$ cat config.mk
export PLATFORM = ihp-sg13g2
export DESIGN_NAME = multicycle_alu
export DESIGN_NICKNAME = d
export VERILOG_FILES = /design/src/rtl/alu_pkg.sv /design/src/rtl/alu_iter_engine.sv /design/src/rtl/multicycle_alu.sv
export SDC_FILE = /design/constraint.sdc
export NUM_CORES = 1
export LEC_CHECK = 0
export ABC_AREA = 1
export BUFFER_PORTS_ARGS = -buffer_cell sg13g2_buf_2
export CAP_MARGIN = 25
export CORE_ASPECT_RATIO = 1.75
export CORE_MARGIN = 24
export CORE_UTILIZATION = 53
export CTS_BUF_LIST = sg13g2_buf_8
export CTS_CLUSTER_DIAMETER = 50
export DETAILED_ROUTE_END_ITERATION = 16
export GPL_ROUTABILITY_DRIVEN = 0
export GPL_TIMING_DRIVEN = 0
export HOLD_SLACK_MARGIN = 0.15
export PLACE_DENSITY_LB_ADDON = 0.12
export SLEW_MARGIN = 0
export SYNTH_ARGS = -nofsm -noshare
export SYNTH_HDL_FRONTEND = slang
export SYNTH_SLANG_ARGS = --single-unit
$ cat constraint.sdc
create_clock -name clk -period 4.5 [get_ports clk]
set_input_delay 0.675 -clock clk [delete_from_list [all_inputs] [get_ports clk]]
set_output_delay 0.675 -clock clk [all_outputs]
set_load 0.005 [all_outputs]
$ cat src/rtl/alu_pkg.sv
// Shared definitions for the multicycle ALU: default operand width,
// opcode encoding and FSM state encoding.
// Optional feature macro: ALU_DIV_EN (enables the iterative divide datapath).
package alu_pkg;

  localparam int DEFAULT_WIDTH = 16;

  typedef enum logic [2:0] {
    OP_ADD = 3'd0,
    OP_SUB = 3'd1,
    OP_AND = 3'd2,
    OP_OR  = 3'd3,
    OP_XOR = 3'd4,
    OP_SHL = 3'd5,
    OP_MUL = 3'd6,
    OP_DIV = 3'd7
  } opcode_t;

  typedef enum logic [1:0] {
    ST_IDLE = 2'd0,
    ST_BUSY = 2'd1,
    ST_DONE = 2'd2
  } state_t;

endpackage

$ cat src/rtl/alu_iter_engine.sv
// Iterative datapath shared by MUL (shift-add) and DIV (restoring division).
// One bit is processed per step; after WIDTH steps the step_* outputs hold
// the final {high, low} pair. step_* are the values the registers would take
// on this step, so the parent can capture the result on the last step.
// Ports:
//   clk, reset_n        clock, synchronous active-low reset
//   start               load operands (a, b) and the operation kind
//   step                perform one iteration
//   finish              final step: parent captures step_*, engine clears
//   op_div              1 = divide, 0 = multiply (only with ALU_DIV_EN)
//   a, b                operands
//   step_lo, step_hi    product low/high, or quotient/remainder
//   step_carry          multiply: high half non-zero; divide: 0
// The divide datapath exists only when ALU_DIV_EN is defined.
module alu_iter_engine
  import alu_pkg::*;
#(
  parameter int WIDTH = DEFAULT_WIDTH
) (
  input  logic             clk,
  input  logic             reset_n,
  input  logic             start,
  input  logic             step,
  input  logic             finish,
`ifdef ALU_DIV_EN
  input  logic             op_div,
`endif
  input  logic [WIDTH-1:0] a,
  input  logic [WIDTH-1:0] b,
  output logic [WIDTH-1:0] step_lo,
  output logic [WIDTH-1:0] step_hi,
  output logic             step_carry
);

  // hi: product accumulator / partial remainder
  // lo: multiplier being shifted out, product low bits shifted in /
  //     dividend being shifted out, quotient bits shifted in
  // opnd: multiplicand / divisor
  logic [WIDTH-1:0] hi_q, hi_d;
  logic [WIDTH-1:0] lo_q, lo_d;
  logic [WIDTH-1:0] opnd_q, opnd_d;
  logic [WIDTH:0]   mul_sum;
`ifdef ALU_DIV_EN
  logic             div_q, div_d;
  logic [WIDTH:0]   div_shift;
  logic [WIDTH:0]   div_diff;
`endif

  // NOTE: every variable written here gets a default first, so no latch is inferred.
  always_comb begin
    mul_sum    = {1'b0, hi_q} + (lo_q[0] ? {1'b0, opnd_q} : '0);
    step_hi    = mul_sum[WIDTH:1];
    step_lo    = {mul_sum[0], lo_q[WIDTH-1:1]};
    step_carry = (step_hi != '0);
`ifdef ALU_DIV_EN
    div_shift = {hi_q, lo_q[WIDTH-1]};
    div_diff  = div_shift - {1'b0, opnd_q};
    if (div_q) begin
      step_carry = 1'b0;
      // Top bit of the difference set means the trial subtraction borrowed:
      // restore (keep the shifted remainder) and shift in a 0 quotient bit.
      if (!div_diff[WIDTH]) begin
        step_hi = div_diff[WIDTH-1:0];
        step_lo = {lo_q[WIDTH-2:0], 1'b1};
      end else begin
        step_hi = div_shift[WIDTH-1:0];
        step_lo = {lo_q[WIDTH-2:0], 1'b0};
      end
    end
`endif
  end

  always_comb begin
    hi_d   = hi_q;
    lo_d   = lo_q;
    opnd_d = opnd_q;
`ifdef ALU_DIV_EN
    div_d  = div_q;
`endif
    if (start) begin
      hi_d = '0;
`ifdef ALU_DIV_EN
      div_d  = op_div;
      lo_d   = op_div ? a : b;
      opnd_d = op_div ? b : a;
`else
      lo_d   = b;
      opnd_d = a;
`endif
    end else if (finish) begin
      hi_d   = '0;
      lo_d   = '0;
      opnd_d = '0;
`ifdef ALU_DIV_EN
      div_d  = 1'b0;
`endif
    end else if (step) begin
      hi_d = step_hi;
      lo_d = step_lo;
    end
  end

  // NOTE: state is updated with non-blocking assignments so every flop samples pre-edge values.
  always_ff @(posedge clk) begin
    if (!reset_n) begin
      hi_q   <= '0;
      lo_q   <= '0;
      opnd_q <= '0;
`ifdef ALU_DIV_EN
      div_q  <= 1'b0;
`endif
    end else begin
      hi_q   <= hi_d;
      lo_q   <= lo_d;
      opnd_q <= opnd_d;
`ifdef ALU_DIV_EN
      div_q  <= div_d;
`endif
    end
  end

endmodule

$ cat src/rtl/multicycle_alu.sv
// Multicycle ALU. ADD/SUB/AND/OR/XOR/SHL complete one cycle after accept;
// MUL (and DIV with a non-zero divisor) spend WIDTH cycles in BUSY in
// alu_iter_engine. Results and flags hold from one done pulse to the next.
// Ports:
//   clk, reset_n        clock, synchronous active-low reset
//   start               request; accepted in IDLE or DONE, ignored in BUSY
//   opcode, a, b        operation and operands, captured at accept
//   busy                high exactly while in BUSY
//   done                one-cycle pulse when results become valid
//   result, result_hi   low result; product high half or remainder
//   zero, carry, err    status flags
// Configuration macro: ALU_DIV_EN. When undefined, opcode 7 is illegal and
// completes in one cycle with err=1 and zero results.
module multicycle_alu
  import alu_pkg::*;
#(
  parameter int WIDTH = DEFAULT_WIDTH
) (
  input  logic             clk,
  input  logic             reset_n,
  input  logic             start,
  input  logic [2:0]       opcode,
  input  logic [WIDTH-1:0] a,
  input  logic [WIDTH-1:0] b,
  output logic             busy,
  output logic             done,
  output logic [WIDTH-1:0] result,
  output logic [WIDTH-1:0] result_hi,
  output logic             zero,
  output logic             carry,
  output logic             err
);

  localparam int CNT_W = $clog2(WIDTH + 1);

  state_t           state_q, state_d;
  logic [CNT_W-1:0] cnt_q, cnt_d;
  logic             busy_q, busy_d;
  logic             done_q, done_d;
  logic [WIDTH-1:0] result_q, result_d;
  logic [WIDTH-1:0] result_hi_q, result_hi_d;
  logic             zero_q, zero_d;
  logic             carry_q, carry_d;
  logic             err_q, err_d;

  opcode_t          op;
  logic             accept;
  logic             iter_op;
  logic             iter_start;
  logic             iter_step;
  logic             iter_finish;
  logic [WIDTH-1:0] eng_lo, eng_hi;
  logic             eng_carry;

  logic [WIDTH:0]   add_ext;
  logic [WIDTH:0]   shl_ext;
  logic [WIDTH-1:0] fast_lo, fast_hi;
  logic             fast_c, fast_e;

  assign op     = opcode_t'(opcode);
  assign accept = start && (state_q != ST_BUSY);

  // A zero divisor never enters the iteration; it completes immediately.
`ifdef ALU_DIV_EN
  assign iter_op = (op == OP_MUL) || ((op == OP_DIV) && (b != '0));
`else
  assign iter_op = (op == OP_MUL);
`endif

  assign iter_start  = accept && iter_op;
  assign iter_step   = (state_q == ST_BUSY);
  assign iter_finish = iter_step && (cnt_q == CNT_W'(WIDTH - 1));

  alu_iter_engine #(
    .WIDTH      (WIDTH)
  ) u_engine (
    .clk        (clk),
    .reset_n    (reset_n),
    .start      (iter_start),
    .step       (iter_step),
    .finish     (iter_finish),
`ifdef ALU_DIV_EN
    .op_div     (op == OP_DIV),
`endif
    .a          (a),
    .b          (b),
    .step_lo    (eng_lo),
    .step_hi    (eng_hi),
    .step_carry (eng_carry)
  );

  // Single-cycle results, evaluated on the live operands at the accept edge.
  always_comb begin
    add_ext = {1'b0, a} + {1'b0, b};
    // Bit WIDTH of the widened shift is the last bit shifted out (0 for shift 0).
    shl_ext = {1'b0, a} << b[3:0];
    fast_lo = '0;
    fast_hi = '0;
    fast_c  = 1'b0;
    fast_e  = 1'b0;
    case (op)
      OP_ADD: {fast_c, fast_lo} = add_ext;
      OP_SUB: begin
        fast_lo = a - b;
        fast_c  = (a < b);
      end
      OP_AND: fast_lo = a & b;
      OP_OR:  fast_lo = a | b;
      OP_XOR: fast_lo = a ^ b;
      OP_SHL: begin
        fast_lo = shl_ext[WIDTH-1:0];
        fast_c  = shl_ext[WIDTH];
      end
`ifdef ALU_DIV_EN
      OP_DIV: begin
        fast_lo = '1;
        fast_hi = a;
        fast_e  = 1'b1;
      end
`else
      OP_DIV: fast_e = 1'b1;
`endif
      default: ;
    endcase
  end

  always_comb begin
    state_d     = state_q;
    cnt_d       = cnt_q;
    done_d      = 1'b0;
    result_d    = result_q;
    result_hi_d = result_hi_q;
    zero_d      = zero_q;
    carry_d     = carry_q;
    err_d       = err_q;
    if (iter_finish) begin
      state_d     = ST_DONE;
      done_d      = 1'b1;
      result_d    = eng_lo;
      result_hi_d = eng_hi;
      zero_d      = (eng_lo == '0);
      carry_d     = eng_carry;
      err_d       = 1'b0;
    end else if (state_q == ST_BUSY) begin
      cnt_d = cnt_q + CNT_W'(1);
    end else if (accept) begin
      if (iter_op) begin
        state_d = ST_BUSY;
        cnt_d   = '0;
      end else begin
        state_d     = ST_DONE;
        done_d      = 1'b1;
        result_d    = fast_lo;
        result_hi_d = fast_hi;
        zero_d      = (fast_lo == '0);
        carry_d     = fast_c;
        err_d       = fast_e;
      end
    end else begin
      state_d = ST_IDLE;
    end
    busy_d = (state_d == ST_BUSY);
  end

  always_ff @(posedge clk) begin
    if (!reset_n) begin
      state_q     <= ST_IDLE;
      cnt_q       <= '0;
      busy_q      <= 1'b0;
      done_q      <= 1'b0;
      result_q    <= '0;
      result_hi_q <= '0;
      zero_q      <= 1'b0;
      carry_q     <= 1'b0;
      err_q       <= 1'b0;
    end else begin
      state_q     <= state_d;
      cnt_q       <= cnt_d;
      busy_q      <= busy_d;
      done_q      <= done_d;
      result_q    <= result_d;
      result_hi_q <= result_hi_d;
      zero_q      <= zero_d;
      carry_q     <= carry_d;
      err_q       <= err_d;
    end
  end

  assign busy      = busy_q;
  assign done      = done_q;
  assign result    = result_q;
  assign result_hi = result_hi_q;
  assign zero      = zero_q;
  assign carry     = carry_q;
  assign err       = err_q;

endmodule

# ---- Word level (Yosys, flattened, before mapping)
# Cells that the tools add are included.
dict set report classes {
  addsub 4
  n_mul 0
  div_mod_pow 0
  order_cmp 1
  n_eq_ne 13
  shift 1
  n_mux 36
  bitwise_logic 7
  n_reduce_logical 17
}
# operator n
set ops {}
lappend ops {{16-bit two-way mux} 14}
lappend ops {{16-bit one-hot mux with 6 select lines} 1}
lappend ops {{16-bit zero test} 2}
lappend ops {{16-bit by 16-bit adder with 17-bit output} 1}
lappend ops {{16-bit by 17-bit adder with 17-bit output} 1}
lappend ops {{16-bit by 4-bit << shifter with 17-bit output} 1}
lappend ops {{16-bit AND} 1}
lappend ops {{16-bit less-than comparator} 1}
lappend ops {{16-bit OR} 1}
lappend ops {{16-bit nonzero test} 1}
lappend ops {{16-bit subtractor} 1}
lappend ops {{16-bit XOR} 1}
lappend ops {{5-bit two-way mux} 3}
lappend ops {{1-bit two-way mux} 13}
lappend ops {{3-bit == test (second input constant)} 4}
lappend ops {{3-bit AND reduction} 3}
lappend ops {{2-bit two-way mux} 4}
lappend ops {{2-bit nonzero test} 4}
lappend ops {{3-bit by 2-bit == test with 1-bit output (second input constant)} 2}
lappend ops {{2-bit by 1-bit != test with 1-bit output (second input constant)} 3}
lappend ops {{5-bit by 1-bit adder with 5-bit output (second input constant)} 1}
lappend ops {{5-bit by 4-bit == test with 1-bit output (second input constant)} 1}
lappend ops {{2-bit by 1-bit == test with 1-bit output (second input constant)} 2}
lappend ops {{1-bit NOT} 4}
lappend ops {{other kinds (7)} 9}
dict set report totals {
  reg_bits 92
  latchBits 0
  ram_bits 0
  mem_bits_ro 0
  inputBits 38
  out_inout_bits 37
  memories 0
}

# ---- Logic depth before layout (Yosys ltp)
# Gate-level depths: netlist (run 1).
dict set report depth {
  depth_word 7
  mapped_depth 34
  mapped_depth_nobuf 33
}

# ---- Modules after synthesis
# A second synthesis (run 1) with hierarchy kept.
dict set report hier_totals {
  hier_cells 1034
  area_unflattened_um2 12808.9
}
# mod n_inst cells_each area_per_inst_um2 seq_area_each_um2
set modules_own_cells {}
lappend modules_own_cells {multicycle_alu 1 670 7733.2 2057.5}
lappend modules_own_cells {alu_iter_engine 1 364 5075.7 2351.5}

# ---- Worst setup path after synthesis (run 1)
# No wires, ideal clock.
dict set report synth_path {
  path_kind {input to register}
  start {input b[1]}
  end {register zero_q (netlist: zero)}
  setup_ns 0.122
  arrival_ns 2.353
  required_time_ns 4.378
  path_slack_ns 2.025
  stages 25
  n_path_buf 1
  path_cell_list {buf_8 -> xor2_1 -> nand2_2 -> nand2_2 -> nand2_2 -> nand2_2 -> nand2_2 -> nand3_1 -> nand3_1 -> nand3_1 -> nand3_1 -> nand2_2 -> nand2_2 -> nand2_2 -> nand3_1 -> nand2_2 -> nand3_1 -> nand2_2 -> nand3_1 -> nand2_1 -> xnor2_1 -> a21oi_2 -> and2_1 -> nand2_2 -> a21oi_2}
}
dict set report synth_via {
  elab_chain_cells 7
}
# item line_no
set synth_lines {}
lappend synth_lines {{start, declared} multicycle_alu.sv:24} ;# input logic [WIDTH-1:0] b,
lappend synth_lines {{16-bit subtractor (tied with other cells)} multicycle_alu.sv:104} ;# fast_lo = a - b;
lappend synth_lines {{16-bit one-hot mux with 6 select lines (*)} multicycle_alu.sv:101} ;# case (op)
lappend synth_lines {{16-bit zero test (*)} multicycle_alu.sv:155} ;# zero_d = (fast_lo == '0);
lappend synth_lines {{1-bit two-way mux (*)} multicycle_alu.sv:147} ;# if (iter_op) begin
lappend synth_lines {{1-bit two-way mux (*)} multicycle_alu.sv:146} ;# end else if (accept) begin
lappend synth_lines {{1-bit two-way mux (*)} multicycle_alu.sv:144} ;# end else if (state_q == ST_BUSY) begin
lappend synth_lines {{1-bit two-way mux (*)} multicycle_alu.sv:136} ;# if (iter_finish) begin
lappend synth_lines {{end signal, assigned} multicycle_alu.sv:183} ;# zero_q <= zero_d;
lappend synth_lines {{end, declared} multicycle_alu.sv:42} ;# logic zero_q, zero_d;
# Mark *: on every way between the ends. The rest lies on a longest branch, timed or not. The select of a mux whose other input is x is not followed.
# A chain may end at the register's enable or synchronous reset.

# ---- Worst setup path in the final report (run 1)
dict set report layout_path {
  start {input opcode[0]}
  end {register zero_q (netlist: zero)}
}
dict set report layout_via {
  elab_chain_cells 7
}
# item line_no
set layout_lines {}
lappend layout_lines {{start, declared} multicycle_alu.sv:22} ;# input logic [2:0] opcode,
lappend layout_lines {{3-bit == test (tied with other cells)} multicycle_alu.sv:101}
lappend layout_lines {{16-bit one-hot mux with 6 select lines} multicycle_alu.sv:101}
lappend layout_lines {{16-bit zero test} multicycle_alu.sv:155}
lappend layout_lines {{1-bit two-way mux} multicycle_alu.sv:147}
lappend layout_lines {{1-bit two-way mux} multicycle_alu.sv:146}
lappend layout_lines {{1-bit two-way mux} multicycle_alu.sv:144}
lappend layout_lines {{1-bit two-way mux} multicycle_alu.sv:136}
# Several ways; a longest one is shown, not always the timed one. The select of a mux whose other input is x is not followed.

==> summary.txt, run 1 <==
Outcome
  • Status: finished with violations
  • Failing checks: fanout limit

Yosys
  • Netlist cell types: 34
  • Gate Count Post-Synth: 1019
  • Mean Syn Cell Area: 12.3 um2
  • Synth top cells by count: nand2_1, nor2_1, inv_1, a21oi_1, dfrbpq_1
  • Synth warn: 1
  • Synth area leaders: dfrbpq_1, nand2_1, a21oi_1
  • Primary FF master, synth: dfrbpq_1
  • Top-area cell type share of the netlist area: 0.353
  • Register area share after synthesis: 0.353
  • Synth area leader: dfrbpq_1
  • Flops & latches, synth: 90
  • Synthesized area: 12500 um2
  • Top-count cell post-synth: nand2_1

Global route
  • Gr usage total: 0.107
  • Initial antenna violation count: 0
  • Vias in the first global route: 6874
  • First-pass GRT wire length: 48000 um
  • Largest net degree at the start of global routing: 17
  • Total gr overflow: 0

Clock tree
  • Worst-path clk slew: 0.03 ns
  • CTS tree: done
  • Setup Buffers After CTS: 0
  • Root Driver: buf_8
  • Hold buffer count at CTS: 0
  • H-tree lvl count: 4
  • Clock latency at the later pin of the worst-skew pair: 0.23 ns
  • Clock Sinks: 90
  • Number of CTS-inserted buffers: 17
  • Post-CTS resize count: 0
  • Clock Tree Buf Depth: 2

Routing
  • ANT nets after route: 0
  • Vias/cell: 6.18
  • Detailed Route WL: 32700 um
  • DRC viols: 0
  • Via Count: 7640
  • 1st-iter DRT viols: 675
  • Wire per inst: 26.4 um
  • Pre-antenna DRT Iters: 4

Placed design
  • PortBufs: 59
  • DP HPWL: 28400 um
  • DP Area: 14000 um2
  • Placement Setup Slack: 1.27 ns

Final layout
  • Filler instances: 1349
  • Final design area excluding fillers: 14500 um2
  • Antenna Cells: 0
  • Fraction of layout cells with a size suffix above 1: 0.118
  • Nets: 1271
  • Reg area: 4410 um2
  • Fin util: 0.624
  • Footprint of the multi-input gates: 6860 um2
  • Area delta synth->final: 15.7%

Setup path
  • CP max FO: 8
  • Setup crit end kind: register
  • WP data required: 4.61 ns
  • Crit path DAT: 3.15 ns
  • Critical path class: in2reg
  • Startpoint Class: primary input

STA
  • RSZ-0062 raised after global routing: no
  • Fin Setup TNS: 0 ns
  • Slew @ Worst Pin: 0.931 ns
  • # setup viols final: 0
  • Max-fanout violation count: 1
  • Final worst path period share: 0.676
  • Highest clock rate: 329 MHz
  • Max-slew violations: 0
  • Crit path time final: 3.04 ns
  • Clock Skew: 0.00804 ns
  • Worst setup margin: 1.46 ns
  • Slew HR: 0.629
  • Final hold vios: 0

Die
  • Die Wd: 164 um
  • IO Count: 75
  • Tapcell Cnt: 0
  • FP Rows: 53
  • Die height: 251 um
  • Core region area: 23200 um2
  • Die area: 41200 um2
  • Initial Utilization: 0.539

Pwr
  • Cell Pwr Density: 129 nW/um2
  • Tot Pwr: 0.00186 W
  • Max rail drop VDD: 1.87 mV
  • P_leak: 591 nW

Flow run
  • Max Cap Viol: 0

Hold path
  • Hold crit path type: reg2reg
-- critical path, stage by stage --
cell and delay, ns:
buf_1 0.11, inv_1 0.09, nor4_1 0.06, buf_2 0.10, buf_1 0.15, inv_1 0.10, buf_1 0.18, nor2_1 0.11
nor3_1 0.10, nand3_1 0.15, nor4_1 0.16, nor2b_1 0.14, nand2b_1 0.09, nor3_1 0.12, nor2b_1 0.14, nand3_1 0.09
nor2_1 0.10, nand3_1 0.09, nor2_1 0.08, nand3_1 0.10, nor2_2 0.09, nand2_2 0.07, a21oi_2 0.06
-- sequential cells by signal (all words and copies together), names as in the netlist --
| signal | count |
|---|---|
| zero | 1 |
| carry | 1 |
| u_engine.hi_q | 16 |
| u_engine.lo_q | 16 |
| u_engine.opnd_q | 16 |
| busy | 1 |
| cnt_q | 5 |
| result_hi | 16 |
| err | 1 |
| state_q | 1 |
| result | 16 |
-- final cells by class --
class,instances,area share
Multi-Input combinational cell,753,0.475
Sequential cell,90,0.305
Timing Repair Buffer,106,0.0606
Tie cell,90,0.0452
Inverter,113,0.0433
Buffer,62,0.0411
Clock buffer,17,0.0277
Clock inverter,6,0.00226
-- power breakdown --
group	switching, W	internal [W]	total [W]
clock	0.000203	0.000279	0.000482
combinational	0.000175	0.0000879	0.000263
sequential	0.00000989	0.00111	0.00112
total	0.000387	0.00148	0.00186
-- final timing paths --
| path | start | endpoint | slack (ns) | depth (start not counted) |
|---|---|---|---|---|
| worst max-delay path | opcode[0] | zero$_SDFFE_PN0P_ | 1.46 | 23 |
| worst min-delay path | result_hi[14]$_SDFFE_PN0P_ | result_hi[14]$_SDFFE_PN0P_ | 0.30 | 2 |
| worst max register to register | u_engine.lo_q[0]$_SDFFE_PN0P_ | carry$_SDFFE_PN0P_ | 1.83 | 24 |
| worst min register to register | result_hi[14]$_SDFFE_PN0P_ | result_hi[14]$_SDFFE_PN0P_ | 0.30 | 2 |
-- placed cells by master (no fill, tap or decap), drive strengths merged, types with 13 or more instances in the layout --
cell | synthesis | final
nor2 | 124 | 124
dfrbpq | 90 | 90
o21ai | 71 | 71
nand2 | 198 | 198
a22oi | 39 | 39
nand2b | 24 | 24
inv | 113 | 119
a21oi | 111 | 111
buf | 61 | 184
a221oi | 27 | 27
nor2b | 13 | 13
tiehi | 1 | 90
nand3 | 72 | 72
nor3 | 13 | 13
-- metrics by stage --
step | cells | hold WS (ns)
floorplan | 1108 | 0.273
global placement | 1167 | 0.286
detailed placement | 1214 | 0.291
CTS | 1237 | 0.302
global route | 1237 | 0.314
finish | 1237 | 0.300
-- logic make-up (layout without fill, tap and decap cells) --
| family | Yosys count | after routing | synth area share |
|---|---|---|---|
| simple gates | 479 | 479 | 0.319 |
| buf+inv | 175 | 304 | 0.0976 |
| xor+xnor | 19 | 19 | 0.0221 |
| flops | 90 | 90 | 0.353 |
| compound gates | 255 | 255 | 0.208 |
| other cells | 1 | 90 | 0.000581 |
-- layer usage --
metal,GRT usage,up-vias,wire (um)
Metal1,-,3835,-
Metal2,0.304,3385,17300
Metal3,0.124,418,10800
Metal4,0.0245,2,4540
Metal5,0,-,26
No activity file was read; power rests on OpenSTA's default activity.
==> inputs of run 2 (changes only) <==
- clock period: 4.5 -> 2.5 ns (I/O delays scaled with it)
==> summary.txt, run 2 (synthesis gave the netlist of run 1 again) <==
Setup path
  • Register-to-register setup slack: 0.09 ns
  • Worst r2r src: busy$_SDFF_PN0_
  • Startpoint Class: primary input
  • Setup crit end kind: register
  • CP max stage delay: 0.21 ns
  • CP max FO: 6
  • Crit path cell chain: buf_16 > buf_16 > buf_16 > nand2_2 > o21ai_1 > and2_1 > and2_2 > a221oi_1 > nand3b_1 > nor4_2 > nor2b_2 > nand2b_1 > nor3_2 > nor2b_2 > nand3_1 > nor2_2 > nand3_1 > nor2_1 > nand3_1 > nor2_2 > nand2_2 > a21oi_2
  • Critical Path Stages: 22
  • Reg2reg end: zero$_SDFFE_PN0P_
  • Critical path class: in2reg
  • Worst path buffer plus inverter count: 3
  • Crit path DAT: 2.58 ns
  • CP max stage cell: a221oi_1
  • Top cell family by delay on the critical path: simple AND/OR/NAND/NOR gates
  • WP data required: 2.61 ns
  • Worst Reg2Reg Path Length in Cells: 21

Routing
  • Wire per inst: 26.4 um
  • Detailed Route WL: 33500 um
  • Pre-antenna DRT Iters: 5
  • 1st-iter DRT viols: 673
  • WL Metal2: 17400 um
  • Vias/cell: 6.19
  • Metal4 wire length: 5050 um
  • Via Count: 7854
  • Metal3 Routed Length: 11000 um
  • DRC viols: 0
  • ANT nets after route: 0

Global route
  • Vias in the first global route: 6891
  • Gr usage total: 0.108
  • Total gr overflow: 0
  • First-pass GRT wire length: 48300 um
  • Largest net degree at the start of global routing: 17
  • Initial antenna violation count: 0

Pwr
  • NetSw: 0.000705 W
  • Cell Pwr Density: 226 nW/um2
  • Clock power frac: 0.256
  • Max rail drop VDD: 3.33 mV
  • P_leak: 571 nW
  • Int Power: 0.00268 W
  • Comb pwr share: 0.149
  • Sw Share: 0.208
  • Flop pwr share: 0.596

STA
  • Max-slew violations: 0
  • Final worst path period share: 0.987
  • Slew HR: 0.627
  • Final hold vios: 0
  • Fin Setup TNS: 0 ns
  • # setup viols final: 0
  • Max-fanout violation count: 1
  • Crit path time final: 2.47 ns
  • Highest clock rate: 405 MHz
  • Slew @ Worst Pin: 0.936 ns
  • Worst setup margin: 0.0313 ns
  • Clock Skew: 0.00795 ns
  • RSZ-0062 raised after global routing: yes

Clock tree
  • Clock Sinks: 90
  • Clock Tree Buf Depth: 2
  • Clock latency at the later pin of the worst-skew pair: 0.23 ns
  • Root Driver: buf_8
  • H-tree lvl count: 4
  • CTS tree: done
  • Worst-path clk slew: 0.03 ns
  • Number of CTS-inserted buffers: 17

Final layout
  • Fraction of layout cells with a size suffix above 1: 0.143
  • Nets: 1302
  • Commonest cells after routing, fill and taps aside: nand2_1, nor2_1, inv_1
  • Antenna Cells: 0
  • Area delta synth->final: 19.6%
  • Commonest non-fill, non-tap cell in the layout: nand2_1

Flow run
  • Max Cap Viol: 0

Hold path
  • Worst Min Path Start: result_hi[14]$_SDFFE_PN0P_
  • Hold crit path type: reg2reg
  • Hold Path Stages: 2
  • Hold EP: result_hi[14]$_SDFFE_PN0P_

Die
  • Core region area: 23200 um2
  • Die Wd: 164 um
  • Die height: 251 um
  • Initial Utilization: 0.539
  • Tapcell Cnt: 0
  • Die area: 41200 um2
  • IO Count: 75
  • FP Rows: 53

Outcome
  • Failing checks: fanout limit
  • Status: finished with violations

Placed design
  • Placement Setup Slack: -0.435 ns
  • DP HPWL: 28400 um
  • PortBufs: 59
-- run 2: per-layer routing --
layer,global-route usage,vias to the layer above,share of wire
Metal2,0.307,3449,0.52
Metal3,0.124,494,0.33
Metal5,0,-,0.0015
Metal4,0.0240,14,0.15
Metal1,-,3897,-
-- run 2: power groups by stage --
stage	logic (W)	registers [W]	clock network (W)
final	0.000503	0.00202	0.000865
after global routing	0.000555	0.00202	0.000928
after CTS	0.000472	0.00202	0.000877
after detailed placement	0.000466	0.00203	0
after global placement	0.000438	0.00203	0
after floorplan	0.000312	0.00203	0
-- run 2: through the flow --
stage / cell area (um2) / power, W / instances / hold slack, ns / util
4_1_cts: 14500 / 0.00336 / 1242 / 0.302 / 0.627
2_1_floorplan: 13100 / 0.00234 / 1108 / 0.273 / -
3_3_place_gp: 13700 / 0.00247 / 1167 / 0.286 / 0.590
3_5_place_dp: 14000 / 0.00250 / 1214 / 0.291 / 0.605
5_1_grt: 14900 / 0.00350 / 1268 / 0.313 / 0.645
6_report: 14900 / 0.00338 / 1268 / 0.296 / 0.645
-- run 2: area by class of cell --
cell class	count	area (um2)
fillers	1312	8230
multi-input cells	753	6920
flip-flops and latches	90	4410
repair buffers	138	1280
tie cells	90	653
inverters	113	633
plain buffers	61	613
clock buffers	17	401
clock inverters	6	32.7
-- run 2: worst max path at each step --
stage | end | start
floorplan | zero$_SDFFE_PN0P_ | b[1]
global placement | zero$_SDFFE_PN0P_ | opcode[0]
CTS | zero$_SDFFE_PN0P_ | b[0]
global route | zero$_SDFFE_PN0P_ | b[0]
finish | zero$_SDFFE_PN0P_ | b[0]
detailed placement | zero$_SDFFE_PN0P_ | opcode[0]
-- run 2: repair_timing --
item	CTS	global route
pin swaps	1	24
gates resized for setup	9	37
setup buffers	5	27
endpoints found under the setup margin	4	26
hold buffers	0	0
-- run 2: tightest hold or removal path, cell delays in order (launching register included) --
cell and delay, ns:
dfrbpq_1 0.17, nand2_1 0.04, a21oi_1 0.05
